Note: the PDK is modified. The flow below ran on ASAP7 with modified .lib files, in which the cells' delays, pin capacitances and power were randomly rescaled. The results are therefore not those of the original ASAP7. The other PDK files (.lef, .gds, wire RC) are unchanged.

$ cat src/rtl/mac_frame_accum.sv
// Sums FRAME_LEN unsigned samples into one saturating frame total.
// Latency: the result is visible the cycle after the last sample is accepted.
// Backpressure: in_ready drops while a result waits for out_ready.
module mac_frame_accum #(
    parameter int DATA_WIDTH = 8,
    parameter int FRAME_LEN  = 4,
    parameter int ACC_WIDTH  = 16
) (
    input  logic                  clk,
    input  logic                  rst_n,
    input  logic                  clear,
    input  logic [DATA_WIDTH-1:0] in_data,
    input  logic                  in_valid,
    output logic                  in_ready,
    output logic [ACC_WIDTH-1:0]  out_sum,
    output logic                  out_sat,
    output logic                  out_valid,
    input  logic                  out_ready
);

    localparam int CNT_W = (FRAME_LEN > 1) ? $clog2(FRAME_LEN) : 1;

    typedef enum logic {
        ACCUM = 1'b0,
        HOLD  = 1'b1
    } state_t;

    state_t               state;
    logic [ACC_WIDTH-1:0] acc;
    logic [CNT_W-1:0]     cnt;
    logic                 sat_flag;

    logic [ACC_WIDTH:0]   sum;
    logic                 ovf;
    logic [ACC_WIDTH-1:0] sat_sum;
    logic                 last;

    // One extra bit of headroom exposes the overflow directly as the carry.
    assign sum     = {1'b0, acc} + {{(ACC_WIDTH + 1 - DATA_WIDTH){1'b0}}, in_data};
    assign ovf     = sum[ACC_WIDTH];
    assign sat_sum = ovf ? {ACC_WIDTH{1'b1}} : sum[ACC_WIDTH-1:0];
    assign last    = (cnt == CNT_W'(FRAME_LEN - 1));

    assign in_ready = (state == ACCUM);

    always_ff @(posedge clk or negedge rst_n) begin
        if (!rst_n) begin
            state     <= ACCUM;
            acc       <= '0;
            cnt       <= '0;
            sat_flag  <= 1'b0;
            out_sum   <= '0;
            out_sat   <= 1'b0;
            out_valid <= 1'b0;
        end else if (clear) begin
            // The last reported out_sum/out_sat are deliberately left intact.
            state     <= ACCUM;
            acc       <= '0;
            cnt       <= '0;
            sat_flag  <= 1'b0;
            out_valid <= 1'b0;
        end else if (state == ACCUM) begin
            if (in_valid) begin
                if (last) begin
                    out_sum   <= sat_sum;
                    out_sat   <= sat_flag | ovf;
                    out_valid <= 1'b1;
                    acc       <= '0;
                    cnt       <= '0;
                    sat_flag  <= 1'b0;
                    state     <= HOLD;
                end else begin
                    acc      <= sat_sum;
                    cnt      <= cnt + CNT_W'(1);
                    sat_flag <= sat_flag | ovf;
                end
            end
        end else begin
            // A sample offered on the handshake cycle is not taken.
            if (out_ready) begin
                out_valid <= 1'b0;
                state     <= ACCUM;
            end
        end
    end

endmodule
$ cat config.mk
export PLATFORM = asap7
export DESIGN_NAME = mac_frame_accum
export DESIGN_NICKNAME = d
export VERILOG_FILES = /design/src/rtl/mac_frame_accum.sv
export SDC_FILE = /design/constraint.sdc
export NUM_CORES = 1
export LEC_CHECK = 0
export BC_NLDM_LIB_FILES = /design/modified/asap7sc7p5t_AO_RVT_FF_nldm_211120.lib /design/modified/asap7sc7p5t_INVBUF_RVT_FF_nldm_220122.lib /design/modified/asap7sc7p5t_OA_RVT_FF_nldm_211120.lib /design/modified/asap7sc7p5t_SIMPLE_RVT_FF_nldm_211120.lib /design/modified/asap7sc7p5t_SEQ_RVT_FF_nldm_220123.lib
export BUFFER_PORTS_ARGS = -buffer_cell BUFx2_ASAP7_75t_R
export CAP_MARGIN = 20
export CORE_MARGIN = 2
export CORE_UTILIZATION = 55
export CORNER = BC
export CTS_CLUSTER_DIAMETER = 8
export CTS_CLUSTER_SIZE = 8
export DETAILED_ROUTE_END_ITERATION = 7
export PLACE_DENSITY = 0.86
export RECOVER_POWER = 100
export SLEW_MARGIN = 20
export SYNTH_ARGS = -nofsm -noshare
export SYNTH_HDL_FRONTEND = slang
export SYNTH_SLANG_ARGS = --single-unit
$ cat constraint.sdc
# times in ps, capacitances in fF
create_clock -name clk -period 340 [get_ports clk]
set_input_delay 34 -clock clk [delete_from_list [all_inputs] [get_ports clk]]
set_output_delay 34 -clock clk [all_outputs]
set_load 1 [all_outputs]
$ cat asap7_excerpts/config.mk
# Some lines of asap7/config.mk
# The design's config.mk overrides what is set with ?=.
export DONT_USE_CELLS          = *x1p*_ASAP7* *xp*_ASAP7*
export DONT_USE_CELLS          += SDF* ICG*
export IO_PLACER_H             ?= M4
export IO_PLACER_V             ?= M5
export PLACE_DENSITY ?= 0.60
export MIN_ROUTING_LAYER       ?= M2
export MIN_CLK_ROUTING_LAYER   ?= M4
export MAX_ROUTING_LAYER       ?= M7
$ cat asap7_excerpts/tech.lef
# Some lines of asap7/lef/asap7_tech_1x_201209.lef
LAYER M1
  TYPE ROUTING ;
  DIRECTION VERTICAL ;
  PITCH 0.036 ;
  WIDTH 0.018 ;
END M1
LAYER M2
  TYPE ROUTING ;
  DIRECTION HORIZONTAL ;
  WIDTH 0.018 ;
  PITCH 0.045 0.036 ;
END M2
LAYER M3
  TYPE ROUTING ;
  DIRECTION VERTICAL ;
  PITCH 0.036 ;
  WIDTH 0.018 ;
END M3
LAYER M4
  TYPE ROUTING ;
  DIRECTION HORIZONTAL ;
  PITCH 0.048 ;
  WIDTH 0.024 ;
END M4
LAYER M5
  TYPE ROUTING ;
  DIRECTION VERTICAL ;
  PITCH 0.048 ;
  WIDTH 0.024 ;
END M5
LAYER M6
  TYPE ROUTING ;
  DIRECTION HORIZONTAL ;
  PITCH 0.064 ;
  WIDTH 0.032 ;
END M6
LAYER M7
  TYPE ROUTING ;
  DIRECTION VERTICAL ;
  PITCH 0.064 ;
  WIDTH 0.032 ;
  TYPE ROUTING ;
  DIRECTION VERTICAL ;
END M7
# Some lines of asap7/lef/asap7sc7p5t_28_R_1x_220121a.lef
SITE asap7sc7p5t
  CLASS CORE ;
  SIZE 0.054 BY 0.270 ;
END asap7sc7p5t
$ cat asap7_excerpts/setRC.tcl
# Some lines of asap7/setRC.tcl
# kohm/um and fF/um, for estimates until the routed wires are extracted.
set_layer_rc -layer M2 -resistance 4.62311E-02 -capacitance 1.84542E-01
set_layer_rc -layer M3 -resistance 3.63251E-02 -capacitance 1.53955E-01
set_layer_rc -layer M4 -resistance 2.03083E-02 -capacitance 1.89434E-01
set_layer_rc -layer M5 -resistance 1.93005E-02 -capacitance 1.71593E-01
set_layer_rc -layer M6 -resistance 1.18619E-02 -capacitance 1.76146E-01
set_layer_rc -layer M7 -resistance 1.25311E-02 -capacitance 1.47030E-01
set_wire_rc -signal -resistance 3.23151E-02 -capacitance 1.73323E-01
set_wire_rc -clock -resistance 5.13971E-02 -capacitance 1.44549E-01
$ cat asap7_excerpts/modified/cells.lib
/* modified .lib (not the original values) */
/* An excerpt, not the whole library; the values are the modified ones that the flow read. Cells:
   for some kinds of gate, the type with the most instances after synthesis (run 1). Some cells of
   the worst setup path after layout (run 1) are included. Some of that path's arcs have their delay
   table, with only the index points near the path's slews and loads. Where several tables fit an
   arc's edges, the slowest sets its delay; tables that set no delay on this path are left out.
   Further tables are examples, with their first few index points only. Units and nominal
   conditions, the same in each file, are given once. Everything else is left out. */
/* /design/modified/asap7sc7p5t_AO_RVT_FF_nldm_211120.lib (modified) */
library (asap7sc7p5t_AO_RVT_FF_nldm_211120) {
  delay_model : table_lookup;
  capacitive_load_unit (1,ff);
  leakage_power_unit : "1pW";
  time_unit : "1ps";
  voltage_unit : "1V";
  nom_voltage : 0.77;
  lu_table_template (delay_template_7x7_x1) {
    variable_1 : input_net_transition;
    variable_2 : total_output_net_capacitance;
  }
  cell (AO21x1_ASAP7_75t_R) {
    area : 0.08748;
    leakage_power () {
      value : 179.613;
    }
    pin (Y) {
      direction : output;
      function : "(A1 * A2) + (B)";
      timing () {
        related_pin : "A1";
        timing_sense : positive_unate;
        timing_type : combinational;
        cell_rise (delay_template_7x7_x1) {
          index_1 ("5, 10, 20");
          index_2 ("0.72, 1.44, 2.88");
          values ( \
            "7.13719, 8.45385, 10.8122", \
            "7.64539, 8.96419, 11.3194", \
            "8.48679, 9.82972, 12.21" \
          );
        }
      }
    }
    pin (A1) {
      direction : input;
      capacitance : 0.824611;
    }
    pin (A2) {
      direction : input;
      capacitance : 0.84345;
    }
    pin (B) {
      direction : input;
      capacitance : 0.843836;
    }
  }
}
/* /design/modified/asap7sc7p5t_INVBUF_RVT_FF_nldm_220122.lib (modified) */
library (asap7sc7p5t_INVBUF_RVT_FF_nldm_211120) {
  lu_table_template (delay_template_7x7_x1) {
    variable_1 : input_net_transition;
    variable_2 : total_output_net_capacitance;
  }
  power_lut_template (power_template_7x7_x1) {
    variable_1 : input_transition_time;
    variable_2 : total_output_net_capacitance;
  }
  cell (BUFx2_ASAP7_75t_R) {
    area : 0.0729;
    leakage_power () {
      value : 220.056;
    }
    pin (Y) {
      direction : output;
      function : "A";
      timing () {
        related_pin : "A";
        timing_sense : positive_unate;
        timing_type : combinational;
        cell_rise (delay_template_7x7_x1) {
          index_1 ("5, 10");
          index_2 ("1.44, 2.88");
          values ( \
            "11.1647, 13.1768", \
            "12.5062, 14.5133" \
          );
        }
      }
    }
    pin (A) {
      direction : input;
      capacitance : 0.623205;
    }
  }
  cell (INVx1_ASAP7_75t_R) {
    area : 0.04374;
    leakage_power () {
      value : 63.6016;
    }
    pin (Y) {
      direction : output;
      function : "!A";
      timing () {
        related_pin : "A";
        timing_sense : negative_unate;
        timing_type : combinational;
        cell_rise (delay_template_7x7_x1) {
          index_1 ("10, 20, 40");
          index_2 ("1.44, 2.88");
          values ( \
            "6.9302, 9.94468", \
            "9.12813, 12.6987", \
            "12.1551, 16.9382" \
          );
        }
      }
      internal_power () {
        related_pin : "A";
        rise_power (power_template_7x7_x1) {
          index_1 ("5, 10");
          index_2 ("0.72, 1.44");
          values ( \
            "0.168603, 0.173646", \
            "0.162336, 0.165371" \
          );
        }
      }
    }
    pin (A) {
      direction : input;
      capacitance : 0.813622;
    }
  }
}
/* /design/modified/asap7sc7p5t_OA_RVT_FF_nldm_211120.lib (modified) */
library (asap7sc7p5t_OA_RVT_FF_nldm_211120) {
  lu_table_template (delay_template_7x7_x1) {
    variable_1 : input_net_transition;
    variable_2 : total_output_net_capacitance;
  }
  cell (OA211x2_ASAP7_75t_R) {
    area : 0.11664;
    pin (Y) {
      direction : output;
      function : "(A1 * B * C) + (A2 * B * C)";
      timing () {
        related_pin : "A2";
        timing_sense : positive_unate;
        timing_type : combinational;
        cell_rise (delay_template_7x7_x1) {
          index_1 ("5, 10, 20");
          index_2 ("1.44, 2.88, 5.76");
          values ( \
            "17.3982, 20.0709, 24.4571", \
            "18.5039, 21.1358, 25.5325", \
            "21.1097, 23.7238, 28.0895" \
          );
        }
      }
    }
    pin (A1) {
      direction : input;
      capacitance : 0.660223;
    }
    pin (A2) {
      direction : input;
      capacitance : 0.695911;
    }
    pin (B) {
      direction : input;
      capacitance : 0.533161;
    }
    pin (C) {
      direction : input;
      capacitance : 0.545658;
    }
  }
  cell (OA21x2_ASAP7_75t_R) {
    area : 0.10206;
    leakage_power () {
      value : 162.198;
    }
    pin (Y) {
      direction : output;
      function : "(A1 * B) + (A2 * B)";
    }
    pin (A1) {
      direction : input;
      capacitance : 0.754396;
    }
    pin (A2) {
      direction : input;
      capacitance : 0.791158;
    }
    pin (B) {
      direction : input;
      capacitance : 0.776312;
    }
  }
}
/* /design/modified/asap7sc7p5t_SIMPLE_RVT_FF_nldm_211120.lib (modified) */
library (asap7sc7p5t_SIMPLE_RVT_FF_nldm_250407) {
  lu_table_template (delay_template_7x7) {
    variable_1 : input_net_transition;
    variable_2 : total_output_net_capacitance;
  }
  power_lut_template (power_template_7x7) {
    variable_1 : input_transition_time;
    variable_2 : total_output_net_capacitance;
  }
  cell (AND2x2_ASAP7_75t_R) {
    area : 0.08748;
    cell_leakage_power : 148.051;
    leakage_power () {
      value : 148.051;
    }
    pin (Y) {
      direction : output;
      function : "(A * B)";
      timing () {
        related_pin : "A";
        timing_sense : positive_unate;
        timing_type : combinational;
        cell_rise (delay_template_7x7) {
          index_1 ("5, 10, 20");
          index_2 ("1.44, 2.88");
          values ( \
            "7.4765, 8.7567", \
            "7.97553, 9.25451", \
            "8.86615, 10.1519" \
          );
        }
      }
    }
    pin (A) {
      direction : input;
      capacitance : 0.678632;
    }
    pin (B) {
      direction : input;
      capacitance : 0.692413;
    }
  }
  cell (FAx1_ASAP7_75t_R) {
    area : 0.20412;
    pin (CON) {
      direction : output;
      function : "(!A * !B) + (!A * !CI) + (!B * !CI)";
      timing () {
        related_pin : "CI";
        timing_sense : negative_unate;
        timing_type : combinational;
        when : "(!A * B)";
        cell_rise (delay_template_7x7) {
          index_1 ("5, 10, 20");
          index_2 ("1.44, 2.88");
          values ( \
            "15.9684, 22.9339", \
            "17.3029, 24.3185", \
            "20.122, 27.1448" \
          );
        }
      }
    }
    pin (SN) {
      direction : output;
      function : "(A * B * !CI) + (A * !B * CI) + (!A * B * CI) + (!A * !B * !CI)";
    }
    pin (A) {
      direction : input;
      capacitance : 2.12501;
    }
    pin (B) {
      direction : input;
      capacitance : 2.33166;
    }
    pin (CI) {
      direction : input;
      capacitance : 1.71734;
    }
  }
  cell (MAJx2_ASAP7_75t_R) {
    area : 0.13122;
    cell_leakage_power : 308.452;
    leakage_power () {
      value : 308.452;
    }
    pin (Y) {
      direction : output;
      function : "(A * B) + (A * C) + (B * C)";
    }
    pin (A) {
      direction : input;
      capacitance : 0.686493;
    }
    pin (B) {
      direction : input;
      capacitance : 1.30073;
    }
    pin (C) {
      direction : input;
      capacitance : 1.12014;
    }
  }
  cell (NAND2x1_ASAP7_75t_R) {
    area : 0.08748;
    cell_leakage_power : 96.3901;
    leakage_power () {
      value : 96.3901;
    }
    pin (Y) {
      direction : output;
      function : "(!A) + (!B)";
      timing () {
        related_pin : "A";
        timing_sense : negative_unate;
        timing_type : combinational;
        cell_fall (delay_template_7x7) {
          index_1 ("5, 10, 20");
          index_2 ("1.44, 2.88, 5.76");
          values ( \
            "4.30153, 6.06234, 9.5475", \
            "4.91519, 6.6996, 10.2036", \
            "5.73134, 7.76808, 11.408" \
          );
        }
      }
    }
    pin (A) {
      direction : input;
      capacitance : 1.01424;
    }
    pin (B) {
      direction : input;
      capacitance : 1.01572;
    }
  }
  cell (NOR2x1_ASAP7_75t_R) {
    area : 0.08748;
    cell_leakage_power : 106.425;
    leakage_power () {
      value : 106.425;
    }
    pin (Y) {
      direction : output;
      function : "(!A * !B)";
      timing () {
        related_pin : "B";
        timing_sense : negative_unate;
        timing_type : combinational;
        cell_fall (delay_template_7x7) {
          index_1 ("5, 10, 20, 40");
          index_2 ("1.44, 2.88, 5.76, 11.52");
          values ( \
            "6.29802, 9.18063, 14.7896, 25.885", \
            "7.53003, 10.4407, 16.0853, 27.2091", \
            "9.484, 12.9565, 18.6844, 29.8482", \
            "12.049, 16.6061, 23.6999, 35.1756" \
          );
        }
      }
    }
    pin (A) {
      direction : input;
      capacitance : 1.41627;
    }
    pin (B) {
      direction : input;
      capacitance : 1.43545;
    }
  }
  cell (OR3x1_ASAP7_75t_R) {
    area : 0.08748;
    cell_leakage_power : 136.149;
    leakage_power () {
      value : 136.149;
    }
    pin (Y) {
      direction : output;
      function : "(A) + (B) + (C)";
    }
    pin (A) {
      direction : input;
      capacitance : 0.692917;
    }
    pin (B) {
      direction : input;
      capacitance : 0.649978;
    }
    pin (C) {
      direction : input;
      capacitance : 0.685044;
    }
  }
  cell (OR5x1_ASAP7_75t_R) {
    area : 0.11664;
    pin (Y) {
      direction : output;
      function : "(A) + (B) + (C) + (D) + (E)";
      timing () {
        related_pin : "D";
        timing_sense : positive_unate;
        timing_type : combinational;
        cell_fall (delay_template_7x7) {
          index_1 ("20, 40");
          index_2 ("11.52, 23.04, 46.08");
          values ( \
            "61.241, 86.9038, 137.119", \
            "63.9429, 89.6178, 139.815" \
          );
        }
      }
    }
    pin (A) {
      direction : input;
      capacitance : 0.60138;
    }
    pin (B) {
      direction : input;
      capacitance : 0.553827;
    }
    pin (C) {
      direction : input;
      capacitance : 0.551702;
    }
    pin (D) {
      direction : input;
      capacitance : 0.552133;
    }
    pin (E) {
      direction : input;
      capacitance : 0.595348;
    }
  }
  cell (TIEHIx1_ASAP7_75t_R) {
    area : 0.04374;
    cell_leakage_power : 1.25403;
    leakage_power () {
      value : 1.25403;
    }
    pin (H) {
      direction : output;
      function : "1";
    }
  }
  cell (XNOR2x2_ASAP7_75t_R) {
    area : 0.16038;
    cell_leakage_power : 322.623;
    leakage_power () {
      value : 322.623;
    }
    pin (Y) {
      direction : output;
      function : "(A * B) + (!A * !B)";
      timing () {
        related_pin : "A";
        timing_sense : non_unate;
        timing_type : combinational;
        cell_rise (delay_template_7x7) {
          index_1 ("5, 10");
          index_2 ("1.44, 2.88");
          values ( \
            "16.3809, 18.1721", \
            "17.2937, 19.0892" \
          );
        }
      }
      internal_power () {
        related_pin : "B";
        rise_power (power_template_7x7) {
          index_1 ("5, 10");
          index_2 ("1.44, 2.88");
          values ( \
            "0.896882, 0.911036", \
            "0.888314, 0.901621" \
          );
        }
      }
    }
    pin (A) {
      direction : input;
      capacitance : 1.50431;
    }
    pin (B) {
      direction : input;
      capacitance : 1.40993;
    }
  }
}
/* /design/modified/asap7sc7p5t_SEQ_RVT_FF_nldm_220123.lib (modified) */
library (asap7sc7p5t_SEQ_RVT_FF_nldm_220123) {
  lu_table_template (delay_template_7x7) {
    variable_1 : input_net_transition;
    variable_2 : total_output_net_capacitance;
  }
  power_lut_template (passive_power_template_7x1) {
    variable_1 : input_transition_time;
  }
  cell (DFFASRHQNx1_ASAP7_75t_R) {
    area : 0.37908;
    leakage_power () {
      value : 230.712;
    }
    pin (QN) {
      direction : output;
      function : "IQN";
      timing () {
        related_pin : "CLK";
        timing_sense : non_unate;
        timing_type : rising_edge;
        cell_fall (delay_template_7x7) {
          index_1 ("20, 40");
          index_2 ("2.88, 5.76");
          values ( \
            "36.7914, 43.7256", \
            "39.7704, 46.7103" \
          );
        }
      }
    }
    pin (CLK) {
      direction : input;
      capacitance : 0.56353;
      internal_power () {
        when : "(!D * !RESETN * !SETN * !QN)";
        rise_power (passive_power_template_7x1) {
          index_1 ("5, 10");
          values ( \
            "0.431505, 0.425261" \
          );
        }
      }
    }
    pin (D) {
      direction : input;
      capacitance : 0.69824;
    }
    pin (RESETN) {
      direction : input;
      capacitance : 0.899258;
    }
    pin (SETN) {
      direction : input;
      capacitance : 1.3042;
    }
    ff (IQN,IQNN) {
      clear : "!SETN";
      clocked_on : "CLK";
      next_state : "!D";
      preset : "!RESETN";
    }
  }
}
Results with the modified .lib:
Cells and area after synthesis (run 1), for the excerpt's cell types
{"cell_type": "INVx1", "count": 40, "total_area_um2": 1.750}
{"cell_type": "DFFASRHQNx1", "count": 38, "total_area_um2": 14.405}
{"cell_type": "XNOR2x2", "count": 18, "total_area_um2": 2.887}
{"cell_type": "AO21x1", "count": 16, "total_area_um2": 1.400}
{"cell_type": "AND2x2", "count": 13, "total_area_um2": 1.137}
{"cell_type": "OA21x2", "count": 9, "total_area_um2": 0.919}
{"cell_type": "OR3x1", "count": 9, "total_area_um2": 0.787}
{"cell_type": "NAND2x1", "count": 8, "total_area_um2": 0.700}
{"cell_type": "NOR2x1", "count": 8, "total_area_um2": 0.700}
{"cell_type": "BUFx2", "count": 8, "total_area_um2": 0.583}
{"cell_type": "OA211x2", "count": 5, "total_area_um2": 0.583}
{"cell_type": "MAJx2", "count": 3, "total_area_um2": 0.394}
{"cell_type": "OR5x1", "count": 3, "total_area_um2": 0.350}
{"cell_type": "FAx1", "count": 1, "total_area_um2": 0.204}
{"cell_type": "TIEHIx1", "count": 1, "total_area_um2": 0.044}
{"cell_type": "other types (26)", "count": 79, "total_area_um2": 10.089}
{"cell_type": "total", "count": 259, "total_area_um2": 36.931}

Cell delays on the worst setup path of the routed design (run 1)
With extracted wires. A load is pins plus wire; the timer also models wire resistance, so a delay can differ from the table's value at that load.
{"block": "layout_path_start", "path_type": "reg2reg", "launch_clk_at_ps": 34.3}
{"cell_type": "DFFASRHQNx1", "pins": "CLK->QN", "edges": "rise->fall", "wire_delay_in_ps": 0.0, "input_slew_ps": 24.3, "fanout": 4, "output_load_fF": 4.12, "cell_delay_ps": 40.3}
{"cell_type": "INVx1", "pins": "A->Y", "edges": "fall->rise", "wire_delay_in_ps": 0.2, "input_slew_ps": 24.7, "fanout": 2, "output_load_fF": 1.79, "cell_delay_ps": 10.7}
{"cell_type": "NAND2x1", "pins": "A->Y", "edges": "rise->fall", "wire_delay_in_ps": 0.1, "input_slew_ps": 13.5, "fanout": 1, "output_load_fF": 1.85, "cell_delay_ps": 5.7}
{"cell_type": "FAx1", "pins": "CI->CON", "edges": "fall->rise", "wire_delay_in_ps": 0.1, "input_slew_ps": 7.9, "fanout": 2, "output_load_fF": 2.76, "cell_delay_ps": 23.1}
{"cell_type": "MAJx2", "pins": "C->Y", "edges": "rise->rise", "wire_delay_in_ps": 0.3, "input_slew_ps": 43.8, "fanout": 2, "output_load_fF": 1.70, "cell_delay_ps": 22.0}
{"cell_type": "OA211x2", "pins": "A2->Y", "edges": "rise->rise", "wire_delay_in_ps": 0.1, "input_slew_ps": 9.3, "fanout": 3, "output_load_fF": 3.53, "cell_delay_ps": 21.9}
{"cell_type": "NOR2x1", "pins": "B->Y", "edges": "rise->fall", "wire_delay_in_ps": 0.1, "input_slew_ps": 15.3, "fanout": 5, "output_load_fF": 4.13, "cell_delay_ps": 14.1}
{"cell_type": "OR5x1", "pins": "D->Y", "edges": "fall->fall", "wire_delay_in_ps": 0.2, "input_slew_ps": 22.0, "fanout": 10, "output_load_fF": 12.46, "cell_delay_ps": 63.2}
{"cell_type": "OA21x2", "pins": "B->Y", "edges": "fall->fall", "wire_delay_in_ps": 0.4, "input_slew_ps": 67.3, "fanout": 1, "output_load_fF": 1.68, "cell_delay_ps": 24.3}
{"cell_type": "OAI22x1", "pins": "A2->Y", "edges": "fall->rise", "wire_delay_in_ps": 0.1, "input_slew_ps": 8.6, "fanout": 1, "output_load_fF": 0.84, "cell_delay_ps": 8.0}
{"block": "layout_capture", "arrival_time_ps": 269.5, "required_ps": 363.5, "path_slack_ps": 94.1}

Results with the modified .lib:
==> results.cfg, run 1 <==
[clock_network]
tritoncts = built
clock_sinks = 38
cts_buffers = 5
cts_buffer_depth = 2
htree_levels = 2
cts-root-buf = BUFx2
post_cts_resize_count = 0
postCtsSetupBuffers = 0
path_clk_slew_ps = 24
hold_buffers = 0
clk_latency_ps = 36

[drt]
first_iter_violations = 43
vias = 2589
drcViolationCount = 0
routedWlPerCell_um = 1.856
first_pass_iters = 3
routed_via_density = 6.777
wl_um = 709
postRouteAntennaNets = 0

[timing]
finClkSkew_ps = 4.228
relSlewSlack_pct = 60.33
rsz0062_at_grt = no
post-route-min-period_ps = 245.9
fin_hold_ws_ps = 11.84
hold_viol_final = 0
setup-tns-final_ps = 0
fmax_ghz = 4.066
tightestPinTransition_ps = 126.9
fin_crit_sh_pct = 72.33
slew_viol_final = 0
finalSetupViolations = 0

[final_layout]
final_cell_mix = 40 x INVx1, 38 x DFFASRHQNx1, 38 x TIEHIx1, 38 x BUFx2, 18 x XNOR2x2
drive_gt1_share_pct = 30.86
fillCellCount = 356
num-nets-final = 337
diodes = 0
area_delta_synth_final_pct = 13.38
finalNonFillerCells = 382
final_common_cell = INVx1

[setup_path]
start_kind = flop
cp_max_fo = 10
crit_arrival_ps = 269
crit_path_end_kind = flop
worstSetupPathType = reg2reg
cp_data_required_time_ps = 364

[yosys]
synthTopCellsByArea = DFFASRHQNx1 39%, XNOR2x2 7.8%, INVx1 4.7%, AO21x1 3.8%, AOI21x1 3.2%
ys_seq_area_share_pct = 39.01
avgSynthCellArea_um2 = 0.1426
syn_inst = 259
synth_top_area_cell = DFFASRHQNx1
synth_area_um2 = 36.93
synth_top_area_share_pct = 39.01
synth_cell_types = 41
ys_warn_count = 1
yosys_register_bits = 38

[placement]
numPortBuffers = 31
gp_congestion = 0.5655
dpl.cell_count = 374
dpl.hpwl_um = 549.5

[floorplanning]
dieArea_um2 = 148.7
die_h_um = 12.19
die_x_um = 12.19
io-pin-count = 32
coreArea_um2 = 63.42
start_util_pct = 58.23
num_rows = 29

[power]
leakage_uw = 0.03855
powerDensity_nw_per_um2 = 12470
ir_drop_v = 0.003007

[grt]
grt_overflow = 0
grt_use_total_pct = 5.780
grt_max_degree = 39
grt_pass1_vias = 2343
grt_pass1_wl_mm = 1.151

[status]
outcome = completed

[run]
drv_cap = 0

[hold_path]
min_path_type = in2reg
[cell usage after synthesis]
library cell	n
XNOR2x1	1
NOR3x1	4
AND4x1	3
FAx1	1
AO221x1	3
OAI22x1	3
AO31x2	1
BUFx12f	1
DFFASRHQNx1	38
OR3x2	1
BUFx6f	3
AOI21x1	10
OA21x2	9
INVx2	1
TIEHIx1	1
MAJx2	3
AO22x1	5
NAND2x1	8
AOI211x1	3
NOR2x1	8
AND3x1	7
AND4x2	1
OR5x1	3
INVx1	40
OAI21x1	8
OA222x2	1
OR3x1	9
AOI22x1	4
BUFx2	8
NAND3x1	1
AO21x1	16
AND2x2	13
OR2x2	4
OA211x2	5
OR4x1	4
OR3x4	1
OA22x2	3
AO32x1	3
XNOR2x2	18
AND5x1	2
XOR2x2	1
[critical path: stages (launching register included)]
cell and delay [ps]:
DFFASRHQNx1 40, INVx1 11, NAND2x1 6, FAx1 23
MAJx2 22, OA211x2 22, NOR2x1 14, OR5x1 63
OA21x2 24, OAI22x1 8
[final cells by class]
type / instances / area [µm²] / share of cell area [%]
flip-flops and latches: 38 / 14.41 / 34.40
clock inverters: 1 / 0.05832 / 0.1393
inverters: 41 / 1.808 / 4.318
multi-input cells: 167 / 19.36 / 46.24
tie cells: 38 / 1.662 / 3.969
clock buffers: 7 / 0.5540 / 1.323
repair buffers: 32 / 2.333 / 5.571
well taps: 58 / 1.691 / 4.039
[power by group]
part / switching, µW / leakage (µW) / internal (µW)
registers: 25.1 / 0.00505 / 216
clock network: 61.4 / 0.000944 / 40.7
logic: 95.1 / 0.0325 / 83.5
[cells by family (layout without fill, tap and decap cells)]
logic type	after synthesis	after routing	share of synthesized area (%)
buffers and inverters	53	81	8.370
DFF	38	38	39.01
xor gates and xnor gates	20	20	8.725
AOI/OAI and AO/OA	74	74	23.92
other	1	38	0.1184
adders and majority gates	4	4	1.619
and+or+nand+nor	69	69	18.24
[path summary, 6_finish.rpt]
check	startpoint	depth (start not counted)	to	slack [ps]
max reg2reg	acc[0]$_DFFE_PN0P_	9	acc[2]$_DFFE_PN0P_	94
min in group asynchronous	rst_n	1	out_sum[1]$_DFFE_PN0P_	20
min reg2reg	out_sum[9]$_DFFE_PN0P_	1	out_sum[9]$_DFFE_PN0P_	28
max	acc[0]$_DFFE_PN0P_	9	acc[2]$_DFFE_PN0P_	94
max in group asynchronous	rst_n	1	out_sum[8]$_DFFE_PN0P_	290
min	out_ready	3	state$_DFF_PN0_	12
[per-stage QoR]
| stage | util [%] | setup slack, ps | total power, µW | area [µm²] |
|---|---|---|---|---|
| CTS | 66.09 | 94.24 | 524.9 | 41.92 |
| detailed placement | 65.13 | 96.44 | 427.9 | 41.31 |
| finish | 66.02 | 94.08 | 522.3 | 41.87 |
| floorplan | - | 128.4 | 373.1 | 38.55 |
| global placement | 65.13 | 98.39 | 424.3 | 41.31 |
| global route | 66.02 | 86.16 | 540.3 | 41.87 |
[registers in the layout, summed over array words and instances, names as in the netlist]
signal,flops
acc,16
out_sat,1
out_sum,16
cnt,2
out_valid,1
sat_flag,1
state,1
[per-layer routing]
layer	up-vias	GRT usage, %	routed length, µm
M2	1422	12.62	245
M4	19	2.204	83
M5	0	1.254	18
M6	0	0	0
M1	979	-	-
M3	169	11.91	360
M7	-	0	0
No activity file was read; power rests on OpenSTA's default activity.
==> run 2: changes to the inputs <==
--- a/config.mk
+++ b/config.mk
@@ -5,6 +5,7 @@
 export SDC_FILE = /design/constraint.sdc
 export NUM_CORES = 1
 export LEC_CHECK = 0
+export ABC_AREA = 1
 export BC_NLDM_LIB_FILES = /design/modified/asap7sc7p5t_AO_RVT_FF_nldm_211120.lib /design/modified/asap7sc7p5t_INVBUF_RVT_FF_nldm_220122.lib /design/modified/asap7sc7p5t_OA_RVT_FF_nldm_211120.lib /design/modified/asap7sc7p5t_SIMPLE_RVT_FF_nldm_211120.lib /design/modified/asap7sc7p5t_SEQ_RVT_FF_nldm_220123.lib
 export BUFFER_PORTS_ARGS = -buffer_cell BUFx2_ASAP7_75t_R
 export CAP_MARGIN = 20
==> constraint.sdc (replaced) <==
# times in ps, capacitances in fF
create_clock -name clk -period 260 [get_ports clk]
set_input_delay 26 -clock clk [delete_from_list [all_inputs] [get_ports clk]]
set_output_delay 26 -clock clk [all_outputs]
set_load 1 [all_outputs]
Results with the modified .lib:
==> run 2 against run 1 <==
Compared with the run above:
- die area is 7.0% higher
- power is 95% higher
- global-route usage is 0.18 points lower
- register-to-register slack worse by 25 ps
- clock-buffer cell count stayed put
- critical path depth is 2 higher
- synthesized cell count is 24% higher
- largest power group is now combinational cells
==> results.cfg, run 2 <==
[power]
ir_drop_v = 0.006044
powerDensity_nw_per_um2 = 21680
leakage_uw = 0.04090

[drt]
postRouteAntennaNets = 0
routedWlPerCell_um = 1.558
vias = 2721
wl_um = 709
drcViolationCount = 0
routed_via_density = 5.980
first_iter_violations = 51
first_pass_iters = 4

[yosys]
synth_area_um2 = 40.84
yosys_register_bits = 38
synth_top_area_cell = DFFASRHQNx1
synthTopCellsByArea = DFFASRHQNx1 35%, NAND2x1 18%, AOI21x1 5.7%, AND2x2 5.1%, INVx1 4.7%
avgSynthCellArea_um2 = 0.1276
synth_common_cells = 83 x NAND2x1, 44 x INVx1, 38 x DFFASRHQNx1
yosysMostFrequentCell = NAND2x1
synth_cell_types = 32
synth_top_area_share_pct = 35.27
ys_seq_area_share_pct = 35.27
async_flop_share_pct = 100.0
syn_inst = 320
ys_warn_count = 1
synth_flop_cell = DFFASRHQNx1

[floorplanning]
io-pin-count = 32
dieArea_um2 = 159.2
die_h_um = 12.62
num_rows = 31
coreArea_um2 = 71.41
die_x_um = 12.62
start_util_pct = 57.19

[status]
outcome = completed

[clock_network]
clock_sinks = 38
hold_buffers = 0
cts_buffer_depth = 2
clk_latency_ps = 36
cts-root-buf = BUFx2
tritoncts = built
path_clk_slew_ps = 27
post_cts_resize_count = 0
cts_buffers = 5
htree_levels = 2
postCtsSetupBuffers = 0

[timing]
fin_ws_ps = 68.59
slew_viol_final = 0
hold_viol_final = 0
setup-tns-final_ps = 0
finClkSkew_ps = 4.732
rsz0062_at_grt = no
fin_crit_sh_pct = 73.62
fmax_ghz = 5.224
relSlewSlack_pct = 58.71
tightestPinTransition_ps = 132.1
post-route-min-period_ps = 191.4
finalSetupViolations = 0

[grt]
grt_pass1_vias = 2707
grt_max_degree = 39
grt_overflow = 0
grt_pass1_wl_mm = 1.229
grt_use_total_pct = 5.604

[setup_path]
crit_path_end_kind = flop
reg2reg_setup_slack_ps = 69
cp_max_fo = 13
cp_data_required_time_ps = 286
r2r-start = acc[0]$_DFFE_PN0P_
worstSetupPathType = reg2reg
start_kind = flop
crit_arrival_ps = 218
ff2ff_path_depth = 11
r2r_end = out_sum[11]$_DFFE_PN0P_

[final_layout]
final_common_cell = NAND2x1
top_regs = acc: 16 flops, out_sum: 16 flops, cnt: 2 flops
area_delta_synth_final_pct = 14.96
final_cell_area_um2 = 46.95
diodes = 0
num-nets-final = 406
drive_gt1_share_pct = 25.70
final_cell_mix = 85 x NAND2x1, 45 x INVx1, 38 x DFFASRHQNx1, 38 x TIEHIx1, 38 x BUFx2
finalNonFillerCells = 455

[placement]
gp_congestion = 0.5685
numPortBuffers = 31
dpl.hpwl_um = 574.8
place_ws_ps = 96.06
dpl_cell_area_um2 = 46.19
dpl.cell_count = 447

[hold_path]
holdPathEnd = state$_DFF_PN0_
min_from = out_ready
worstHoldPathCells = 3
min_path_type = in2reg

[run]
drv_cap = 0
[run 2: power by group]
part	internal [µW]	total, µW	switching [µW]
registers	348	398	49.2
logic	183	423	240
clock network	113	197	84.4
total	644	1020	373
[run 2: kinds of logic after synthesis]
family | synth area share (%)
AOI/OAI and AO/OA | 12.92
and+or+nand+nor | 40.84
other | 0.1071
buffers and inverters | 7.604
xor gates and xnor gates | 2.749
DFF | 35.27
adders and majority gates | 0.4998
[run 2: worst max-delay path by stage]
stage	to	start	slack [ps]
4_1_cts	out_sum[11]$_DFFE_PN0P_	acc[0]$_DFFE_PN0P_	93
6_report	out_sum[11]$_DFFE_PN0P_	acc[0]$_DFFE_PN0P_	69
3_5_place_dp	out_sum[11]$_DFFE_PN0P_	acc[0]$_DFFE_PN0P_	96
2_1_floorplan	out_sum[11]$_DFFE_PN0P_	acc[0]$_DFFE_PN0P_	103
3_3_place_gp	out_sum[11]$_DFFE_PN0P_	acc[0]$_DFFE_PN0P_	100
5_1_grt	out_sum[11]$_DFFE_PN0P_	acc[0]$_DFFE_PN0P_	61
[run 2: stage by stage]
stage          power [µW]  util, %  hold slack (ps)
2_1_floorplan       724.9        -            13.83
3_3_place_gp        830.8    64.68            30.11
3_5_place_dp        835.8    64.68            30.09
4_1_cts              1030    66.05            4.021
5_1_grt              1055    65.74            3.067
6_report             1018    65.74            4.398
[run 2: routing by layer]
metal / GRT usage [%] / up-vias / part of all wire [%] / routed length [µm]
M7: 0 / - / 0 / 0
M6: 0 / 0 / 0 / 0
M5: 1.231 / 2 / 2.3 / 16
M4: 1.766 / 24 / 9.2 / 65
M3: 11.86 / 137 / 52 / 370
M2: 12.21 / 1469 / 36 / 257
M1: - / 1089 / - / -
[run 2: final cells by class]
| class | instances | area (µm²) |
|---|---|---|
| well taps | 62 | 1.808 |
| clock inverters | 1 | 0.05832 |
| multi-input cells | 222 | 23.17 |
| clock buffers | 7 | 0.9185 |
| repair buffers | 33 | 2.406 |
| tie cells | 38 | 1.662 |
| inverters | 54 | 2.522 |
| flip-flops and latches | 38 | 14.41 |
| fillers | 387 | 24.47 |
[run 2: worst max-delay path: stages, from the launching register on]
cell         delay (ps)
DFFASRHQNx1          36
INVx1                10
NAND2x1               7
FAx1                 28
NAND3x1              10
AOI21x1              10
NAND2x2               4
NAND2x1              16
NAND2x1              27
NAND3x2              16
NAND2x1               7
NAND2x2               4
==> run 3: changes to the inputs <==
--- a/config.mk
+++ b/config.mk
@@ -10,12 +10,12 @@
 export BUFFER_PORTS_ARGS = -buffer_cell BUFx2_ASAP7_75t_R
 export CAP_MARGIN = 20
 export CORE_MARGIN = 2
-export CORE_UTILIZATION = 55
+export CORE_UTILIZATION = 54
 export CORNER = BC
 export CTS_CLUSTER_DIAMETER = 8
 export CTS_CLUSTER_SIZE = 8
 export DETAILED_ROUTE_END_ITERATION = 7
-export PLACE_DENSITY = 0.86
+export PLACE_DENSITY = 0.88
 export RECOVER_POWER = 100
 export SLEW_MARGIN = 20
 export SYNTH_ARGS = -nofsm -noshare
==> constraint.sdc (replaced) <==
# times in ps, capacitances in fF
create_clock -name clk -period 160 [get_ports clk]
set_input_delay 16 -clock clk [delete_from_list [all_inputs] [get_ports clk]]
set_output_delay 16 -clock clk [all_outputs]
set_load 1 [all_outputs]
Results with the modified .lib:
==> run 3 against run 2 <==
Compared with the run above:
- the flow now finishes with violations (hold timing)
- global-route usage shrank 0.061 points
- routed wire length increased by 2.5%
- die area up 1.3%
- critical endpoint is now out_sum[12]$_DFFE_PN0P_
- non-clock buffer count up 10
- setup slack worse by 61 ps
- design area increased by 1.5%
- clock power grew 10%
- utilization rose by 0.15 points
==> results.cfg, run 3 (synthesis gave the netlist of run 2 again) <==
[clock_network]
clock_sinks = 38
clk_latency_ps = 35
cts_buffers = 5
cts_buffer_depth = 2
htree_levels = 2
tritoncts = built
cts-root-buf = BUFx2
post_cts_resize_count = 0
path_clk_slew_ps = 25

[timing]
tightestPinTransition_ps = 147.7
slew_viol_final = 0
relSlewSlack_pct = 53.83
setup-tns-final_ps = 0
fin_crit_sh_pct = 95.32
post-route-min-period_ps = 152.5
finalSetupViolations = 0
finClkSkew_ps = 4.003
fin_hold_ws_ps = -1.070
fmax_ghz = 6.557
rsz0062_at_grt = no
hold_viol_final = 2

[power]
leakage_uw = 0.04235
ir_drop_v = 0.008180
p_comb_share_pct = 45.4
p_sw_share_pct = 38.52
power.switching_uw = 607.4
seqPwrFrac_pct = 40.9
p_int_uw = 969.2
powerDensity_nw_per_um2 = 33090
power_frac_clock_pct = 13.7

[final_layout]
num-nets-final = 417
seqCellArea_um2 = 14.41
top_regs = acc: 16 flops, out_sum: 16 flops, cnt: 2 flops
diodes = 0
drive_gt1_share_pct = 28.22
final_cell_mix = 84 x NAND2x1, 44 x INVx1, 41 x BUFx2
multiInputGateArea_um2 = 23.37
fillCellCount = 385
final_common_cell = NAND2x1
area_delta_synth_final_pct = 16.67

[setup_path]
start_kind = flop
worstSetupPathType = reg2reg
crit_path_end_kind = flop
crit_arrival_ps = 177
cp_data_required_time_ps = 185
r2r-start = acc[0]$_DFFE_PN0P_
startpoint = acc[0]$_DFFE_PN0P_
cp_max_fo = 7
ff2ff_path_depth = 11

[drt]
wl_um = 727
first_iter_violations = 54
vias = 2746
top_layer_used = M5
wl_m2_um = 271
postRouteAntennaNets = 0
wl_m4_um = 71
m3_length_um = 368
drcViolationCount = 0
first_pass_iters = 3
routedWlPerCell_um = 1.560
routed_via_density = 5.893

[run]
drv_cap = 0

[floorplanning]
coreArea_um2 = 72.32
num_rows = 31
start_util_pct = 56.47
die_h_um = 12.70
io-pin-count = 32
dieArea_um2 = 161.2
die_x_um = 12.70

[placement]
gp_congestion = 0.5775
dpl.hpwl_um = 580
numPortBuffers = 31

[hold_path]
min_path_type = in2async

[grt]
grt_pass1_vias = 2608
grt_use_total_pct = 5.543
grt_overflow = 0
grt_max_degree = 39
grt_pass1_wl_mm = 1.218

[status]
failed_checks = hold timing
outcome = complete, but fails checks
[run 3: area by class of cell]
type	instances	share of cell area (%)
clock buffer	7	1.163
clock inverter	1	0.1224
inverter	54	5.324
multi-input combinational	223	49.05
sequential	38	30.23
tap	62	3.794
tie	38	3.488
timing repair buffer	43	6.824
[run 3: what timing repair did]
item                                    4_1_cts  5_1_grt
hold buffers                                  1        0
hold endpoints to repair                      1        0
endpoints found under the setup margin        0       22
setup buffers                                 0        3
[run 3: worst paths after layout]
check                                           to  slack, ps
setup / recovery           out_sum[12]$_DFFE_PN0P_          7
hold / removal              out_sum[5]$_DFFE_PN0P_         -1
setup reg to reg           out_sum[12]$_DFFE_PN0P_          7
hold reg to reg                 cnt[1]$_DFFE_PN0P_         30
max in group asynchronous          state$_DFF_PN0_        124
min in group clk                cnt[1]$_DFFE_PN0P_          1
[run 3: worst max-delay path, stage by stage (launching register included)]
cell         delay (ps)
DFFASRHQNx1          34
INVx1                 9
NAND2x1               7
FAx1                 21
NAND3x1               9
AOI21x1              10
NAND2x2               5
NAND2x2              11
BUFx3                14
AOI21x1               5
AOI21x1               7
AO21x1                8
[run 3: routing by layer]
layer | track usage (%) | vias to the layer above
M5 | 1.119 | 0
M4 | 1.578 | 19
M3 | 11.39 | 149
M1 | - | 1114
M2 | 12.69 | 1464
M7 | 0 | -
M6 | 0 | 0
[run 3: power by group through the flow]
stage	registers, µW	clock network [µW]	logic, µW
6_report	644	217	716
5_1_grt	651	231	757
4_1_cts	645	219	720
3_5_place_dp	657	0	716
3_3_place_gp	656	0	710
2_1_floorplan	652	0	526
[run 3: stage by stage]
| stage | area, µm² | worst slack [ps] | cells | util (%) | power [µW] |
|---|---|---|---|---|---|
| floorplan | 42.46 | 3.434 | 357 | - | 1178 |
| global placement | 46.71 | 8.272 | 453 | 64.60 | 1366 |
| detailed placement | 46.71 | 6.084 | 453 | 64.60 | 1373 |
| CTS | 47.40 | 2.440 | 462 | 65.54 | 1584 |
| global route | 47.65 | 0.9661 | 466 | 65.89 | 1639 |
| finish | 47.65 | 7.491 | 466 | 65.89 | 1577 |
